===== src/rtl/spi_frame_pkg.sv =====
// Shared constants for the framed SPI slave: FSM state codes and command encodings.
// Latency: n/a (declarations only).
// Backpressure: n/a (declarations only).
package spi_frame_pkg;

  typedef logic [2:0] state_t;

  localparam state_t ST_IDLE    = 3'd0;
  localparam state_t ST_RX      = 3'd1;
  localparam state_t ST_WAIT_TX = 3'd2;
  localparam state_t ST_TX      = 3'd3;
  localparam state_t ST_DONE    = 3'd4;

  localparam logic [1:0] CMD_WR_ADDR = 2'b00;
  localparam logic [1:0] CMD_WR_DATA = 2'b01;
  localparam logic [1:0] CMD_RD_ADDR = 2'b10;
  localparam logic [1:0] CMD_RD_DATA = 2'b11;

endpackage


===== src/rtl/spi_tx_shifter.sv =====
// Parallel-to-serial shifter for read data returned on MISO.
// Latency: first bit valid the cycle after load; one bit per shift; serial_out returns to 0 on the shift after the last bit.
// Backpressure: none; the caller asserts shift every cycle it wants the next bit.
// Ports: clk, rst (sync, active-high), load/load_data (capture word, drive first bit),
//        shift (advance one bit), clear (discard word, force 0), serial_out, done (this shift ends the word).
module spi_tx_shifter #(
  parameter int DATA_W    = 8,
  parameter int LSB_FIRST = 0
) (
  input  logic              clk,
  input  logic              rst,
  input  logic              load,
  input  logic              shift,
  input  logic              clear,
  input  logic [DATA_W-1:0] load_data,
  output logic              serial_out,
  output logic              done
);

  localparam int                CNT_W = $clog2(DATA_W + 1);
  localparam logic [CNT_W-1:0] LAST  = CNT_W'(DATA_W);

  logic [DATA_W-1:0] sh_q;
  logic [CNT_W-1:0]  cnt_q;
  logic              first_bit;
  logic              next_bit;
  logic [DATA_W-1:0] load_rest;
  logic [DATA_W-1:0] shift_rest;

  always_comb begin
    if (LSB_FIRST != 0) begin
      first_bit  = load_data[0];
      load_rest  = load_data >> 1;
      next_bit   = sh_q[0];
      shift_rest = sh_q >> 1;
    end else begin
      first_bit  = load_data[DATA_W-1];
      load_rest  = load_data << 1;
      next_bit   = sh_q[DATA_W-1];
      shift_rest = sh_q << 1;
    end
  end

  // cnt_q counts bits already placed on serial_out; once all DATA_W have
  // been shown for a cycle, the next shift drops the line back to 0.
  assign done = shift && (cnt_q == LAST);

  always_ff @(posedge clk) begin
    if (rst || clear) begin
      sh_q       <= '0;
      cnt_q      <= '0;
      serial_out <= 1'b0;
    end else if (load) begin
      serial_out <= first_bit;
      sh_q       <= load_rest;
      cnt_q      <= CNT_W'(1);
    end else if (shift) begin
      if (cnt_q == LAST) begin
        serial_out <= 1'b0;
        cnt_q      <= '0;
      end else begin
        serial_out <= next_bit;
        sh_q       <= shift_rest;
        cnt_q      <= cnt_q + CNT_W'(1);
      end
    end
  end

endmodule


===== src/rtl/spi_slave_frame.sv =====
// Framed SPI slave: deserialises {cmd, payload} from MOSI, strobes it to the RAM, returns read data on MISO.
// Latency: rx_valid/frame_err registered on the edge sampling the last frame bit; MISO first bit the cycle after tx_valid is seen.
// Backpressure: none toward the master; waits up to TX_TIMEOUT cycles for tx_valid (0 = forever), SS_n high aborts.
// Ports: clk, rst (sync, active-high), SS_n, MOSI, tx_data/tx_valid (read data from RAM),
//        rx_data ({cmd, payload}), rx_valid (frame strobe), MISO, frame_err (error strobe).
module spi_slave_frame
  import spi_frame_pkg::*;
#(
  parameter int DATA_W     = 8,
  parameter int LSB_FIRST  = 0,
  parameter int TX_TIMEOUT = 16
) (
  input  logic              clk,
  input  logic              rst,
  input  logic              SS_n,
  input  logic              MOSI,
  input  logic [DATA_W-1:0] tx_data,
  input  logic              tx_valid,
  output logic [DATA_W+1:0] rx_data,
  output logic              rx_valid,
  output logic              MISO,
  output logic              frame_err
);

  localparam int                FRAME_W  = DATA_W + 2;
  localparam int                CNT_W    = $clog2(FRAME_W + 1);
  localparam logic [CNT_W-1:0] CNT_LAST = CNT_W'(FRAME_W - 1);
  localparam int                TO_W     = (TX_TIMEOUT > 1) ? $clog2(TX_TIMEOUT) : 1;
  localparam logic [TO_W-1:0]  TO_LAST  = (TX_TIMEOUT > 0) ? TO_W'(TX_TIMEOUT - 1) : '0;

  state_t            state;
  logic [CNT_W-1:0]  cnt_q;
  logic [TO_W-1:0]   tcnt_q;
  logic [1:0]        cmd_q;
  logic [DATA_W-1:0] pay_q;
  logic [DATA_W-1:0] pay_next;
  logic              rd_addr_seen;
  logic              tx_load;
  logic              tx_shift;
  logic              tx_clear;
  logic              tx_done;

  // The command is always MSB-first; only the payload honours LSB_FIRST.
  always_comb begin
    if (LSB_FIRST != 0) begin
      pay_next = {MOSI, pay_q[DATA_W-1:1]};
    end else begin
      pay_next = {pay_q[DATA_W-2:0], MOSI};
    end
  end

  assign tx_load  = (state == ST_WAIT_TX) && !SS_n && tx_valid;
  assign tx_shift = (state == ST_TX) && !SS_n;
  assign tx_clear = SS_n && ((state == ST_WAIT_TX) || (state == ST_TX));

  spi_tx_shifter #(
    .DATA_W    (DATA_W),
    .LSB_FIRST (LSB_FIRST)
  ) u_tx_shifter (
    .clk        (clk),
    .rst        (rst),
    .load       (tx_load),
    .shift      (tx_shift),
    .clear      (tx_clear),
    .load_data  (tx_data),
    .serial_out (MISO),
    .done       (tx_done)
  );

  always_ff @(posedge clk) begin
    if (rst) begin
      state        <= ST_IDLE;
      rx_data      <= '0;
      rx_valid     <= 1'b0;
      frame_err    <= 1'b0;
      cnt_q        <= '0;
      tcnt_q       <= '0;
      cmd_q        <= '0;
      pay_q        <= '0;
      rd_addr_seen <= 1'b0;
    end else begin
      rx_valid  <= 1'b0;
      frame_err <= 1'b0;
      case (state)
        ST_IDLE: begin
          if (!SS_n) begin
            state <= ST_RX;
            cnt_q <= '0;
          end
        end

        ST_RX: begin
          if (SS_n) begin
            state     <= ST_IDLE;
            frame_err <= 1'b1;
          end else begin
            if (cnt_q < CNT_W'(2)) begin
              cmd_q <= {cmd_q[0], MOSI};
            end else begin
              pay_q <= pay_next;
            end
            if (cnt_q == CNT_LAST) begin
              // cmd_q is complete here since the command precedes >= 1 payload bit.
              rx_data <= {cmd_q, pay_next};
              case (cmd_q)
                CMD_RD_ADDR: begin
                  rx_valid     <= 1'b1;
                  rd_addr_seen <= 1'b1;
                  state        <= ST_DONE;
                end
                CMD_RD_DATA: begin
                  if (rd_addr_seen) begin
                    rx_valid     <= 1'b1;
                    rd_addr_seen <= 1'b0;
                    tcnt_q       <= '0;
                    state        <= ST_WAIT_TX;
                  end else begin
                    frame_err <= 1'b1;
                    state     <= ST_DONE;
                  end
                end
                default: begin
                  rx_valid <= 1'b1;
                  state    <= ST_DONE;
                end
              endcase
            end else begin
              cnt_q <= cnt_q + CNT_W'(1);
            end
          end
        end

        ST_WAIT_TX: begin
          if (SS_n) begin
            state     <= ST_IDLE;
            frame_err <= 1'b1;
          end else if (tx_valid) begin
            state <= ST_TX;
          end else if ((TX_TIMEOUT > 0) && (tcnt_q == TO_LAST)) begin
            frame_err <= 1'b1;
            state     <= ST_DONE;
          end else begin
            tcnt_q <= tcnt_q + TO_W'(1);
          end
        end

        ST_TX: begin
          if (SS_n) begin
            state     <= ST_IDLE;
            frame_err <= 1'b1;
          end else if (tx_done) begin
            state <= ST_DONE;
          end
        end

        ST_DONE: begin
          if (SS_n) begin
            state <= ST_IDLE;
          end
        end

        default: state <= ST_IDLE;
      endcase
    end
  end

endmodule


===== config.mk =====
export PLATFORM = asap7
export DESIGN_NAME = spi_slave_frame
export DESIGN_NICKNAME = d
export VERILOG_FILES = /design/src/rtl/spi_frame_pkg.sv /design/src/rtl/spi_tx_shifter.sv /design/src/rtl/spi_slave_frame.sv
export SDC_FILE = /design/constraint.sdc
export NUM_CORES = 1
export LEC_CHECK = 0
export BUFFER_PORTS_ARGS = -buffer_cell BUFx4_ASAP7_75t_R
export CORE_ASPECT_RATIO = 1.75
export CORE_MARGIN = 3
export CORE_UTILIZATION = 55
export CORNER = TC
export CTS_CLUSTER_DIAMETER = 5
export CTS_CLUSTER_SIZE = 20
export DETAILED_ROUTE_END_ITERATION = 10
export PLACE_DENSITY_LB_ADDON = 0.12
export SYNTH_ARGS = -nofsm -noshare
export SYNTH_HDL_FRONTEND = slang
export SYNTH_SLANG_ARGS = --single-unit
export TNS_END_PERCENT = 30

===== constraint.sdc =====
# times in ps, capacitances in fF
create_clock -name clk -period 685 [get_ports clk]
set_input_delay 34.25 -clock clk [delete_from_list [all_inputs] [get_ports clk]]
set_output_delay 34.25 -clock clk [all_outputs]
set_load 1 [all_outputs]

==> metrics.txt <==
first-pass GRT wire length approximately 1.1 mm; total wire length 655 um; Synth Area per Inst roughly 0.12 um^2; HP Start SS_n; DR WL M4 roughly 44 um; nets 306; number of port buffers 25; CP Capture Type register; row count 37; TritonCTS Sinks between 40 and 50; Setup CP Type reg -> reg; crit start category register; synth warn 1; Antenna Nets Post-Route 0; CTS buffer count 5; Final Util 64.6%; syn nets about 290; wire length on M3 344 um; Worst Path Arrival 393 ps; P_leak 0.0376 uW; mean number of vias per cell approximately 6.6; DIE HEIGHT 16.5 um; Worst VDD drop 0.00102 V; fmax 2850 MHz; Hold WC Path Type in -> reg; share of cells above drive strength 1 about a third; Bufs on Longest Clock Path 2; Area Overhead vs Synth 11.2%; Reg clk slew, reported paths 43 ps; CTS tree done; Seq cells post-synth 45; Ports 26; Core Area 59.3 um^2; status completed; Required @ worst endpoint 727 ps; worst-margin pin slew 134 ps; post_cts resized 0; H-tree levels 2; Slew HR about three fifths; RD Place Congestion 0.522; Setup WS pre-CTS between 300 and 400 ps; sequential area share after synthesis 38.1%; area of the mapped netlist between 30 and 40 um^2; Pre-antenna DRT Iters 2; setup violators final 0; skew final about 6.5 ps; DP HPWL 493 um; number of fill cells 331; DRT iter0 DRCs 66; commonest cells in the netlist DFFHQNx1, INVx1, OA211x2, AO21x1, OR3x1; Root Buffer BUFx2; fin worst setup slack between 300 and 400 ps; pin count of the biggest net entering global routing 25; top-count cell post-synth DFFHQNx1; DRC 0; CP Cell Sequence INVx1 > AND4x1 > NAND2x1 > OR3x1 > AOI21x1; number of global-route vias before repair about 2,300; setup TNS 0 ps; Final Cycle Share 51.3%; RSZ-0062 raised after global routing false; Die Area 197 um^2; CP Max Fanout 16; Final Hold Viols 0; Chip Width 12.0 um; Vias around 2,400; top_reg_cell synth DFFHQNx1; post-synth top area cell DFFHQNx1; grt ovf 0; Area contributors post-synth DFFHQNx1, OA211x2, AO21x1, INVx1, OR3x1; All-Layer GR Usage 4.08%; min Tclk post-route between 300 and 400 ps; Max Slew Vio Count 0; Synth async-reset ratio 0%; M2 WL 244 um; PwrDens between 3000 and 4000 nW/um^2; synthesized netlist cell count 278; reg-to-reg startpoint state[0]$_SDFFE_PP0P_; CP peak stage delay 93 ps; Worst setup startpoint state[0]$_SDFFE_PP0P_; antenna cells 0; MaxCap Viol Count 0; Routed wire per std cell approximately 1.8 um; Yosys cell types 30; CP max-delay cell DFFHQNx1; Clock Latency Late Sink around 57 ps; Initial Util ~58%; Synth top area share 38.1%
-- timing repair --
action | 4_1_cts | 5_1_grt
hold endpoints to repair | 4 | 0
setup buffers | 0 | 0
hold buffers | 1 | 0
-- worst max-delay path, delay by kind of cell (launching register included) --
kind / cells / cell delay [ps]
flops: 1 / 93
compound gates: 1 / 13
simple gates: 3 / 190
buf+inv: 1 / 38
-- sequential cells by signal, indices dropped and copies added (netlist names) --
name                     cells
cnt_q                        4
rx_valid                     1
pay_q                        7
state                        3
u_tx_shifter.serial_out      1
rx_data                     10
u_tx_shifter.cnt_q           4
u_tx_shifter.sh_q            7
rd_addr_seen                 1
cmd_q                        2
frame_err                    1
tcnt_q                       4
-- per-stage QoR --
step / cells / total power, uW / hold slack, ps / area, um^2
2_1_floorplan: 278 / 113 / 47.4 / 34.5
3_3_place_gp: 359 / 114 / 66.9 / 37.6
3_5_place_dp: 359 / 114 / 67.2 / 37.6
4_1_cts: 367 / 150 / 7.65 / 38.3
5_1_grt: 367 / 154 / 6.92 / 38.3
6_report: 367 / 150 / 10.0 / 38.3
-- power breakdown --
part / leakage [uW] / switching (uW) / internal (uW)
Sequential: 0.00986 / 4.38 / 81.0
Clock: 0.000725 / 25.2 / 14.2
Combinational: 0.0270 / 14.5 / 10.9
-- placed cells by master (no fill, tap or decap), types with 3 or more instances in the layout --
master	count
AND2x2	13
AND3x1	10
AND4x1	4
AO21x1	23
AOI21x1	5
BUFx2	6
BUFx4	25
DFFHQNx1	45
INVx1	44
NAND2x1	10
NOR2x1	7
NOR3x1	3
OA211x2	31
OA21x2	12
OAI21x1	7
OR2x2	4
OR3x1	16
OR4x1	7
OR5x1	4
-- cell families after synthesis --
group                  after synthesis  share of synthesized area (%)
AO/OA/AOI/OAI                       86                           27.7
AND/OR/NAND/NOR                     83                           23.1
flip-flops                          45                           38.1
XOR/XNOR                             2                          0.931
buffers and inverters               62                           10.1
-- area by class of cell --
type | instances | area [um^2] | share of cell area (%)
inverter | 44 | 1.92 | 5.02
multi-input combinational | 171 | 17.9 | 46.6
clock buffer | 6 | 0.569 | 1.48
tap | 74 | 2.16 | 5.63
sequential | 45 | 13.1 | 34.2
timing repair buffer | 26 | 2.62 | 6.85
clock inverter | 1 | 0.0729 | 0.190
-- routing by layer --
| metal | GRT usage [%] | share of wire [%] | vias to the layer above |
|---|---|---|---|
| M7 | 0 | 0 | - |
| M6 | 0 | 0 | 0 |
| M5 | 1.49 | 3.4 | 0 |
| M4 | 1.62 | 6.7 | 24 |
| M3 | 8.85 | 53 | 106 |
| M2 | 7.73 | 37 | 1288 |
| M1 | - | - | 999 |
-- final timing paths --
kind | endpoint | slack, ps | cells past startpoint
hold / removal | frame_err$_SDFF_PP0_ | 10 | 2
hold reg to reg | rx_valid$_SDFF_PP0_ | 66 | 1
setup / recovery | rd_addr_seen$_SDFFE_PP0P_ | 334 | 5
setup reg to reg | rd_addr_seen$_SDFFE_PP0P_ | 334 | 5
(Power assumes the default switching activity.)
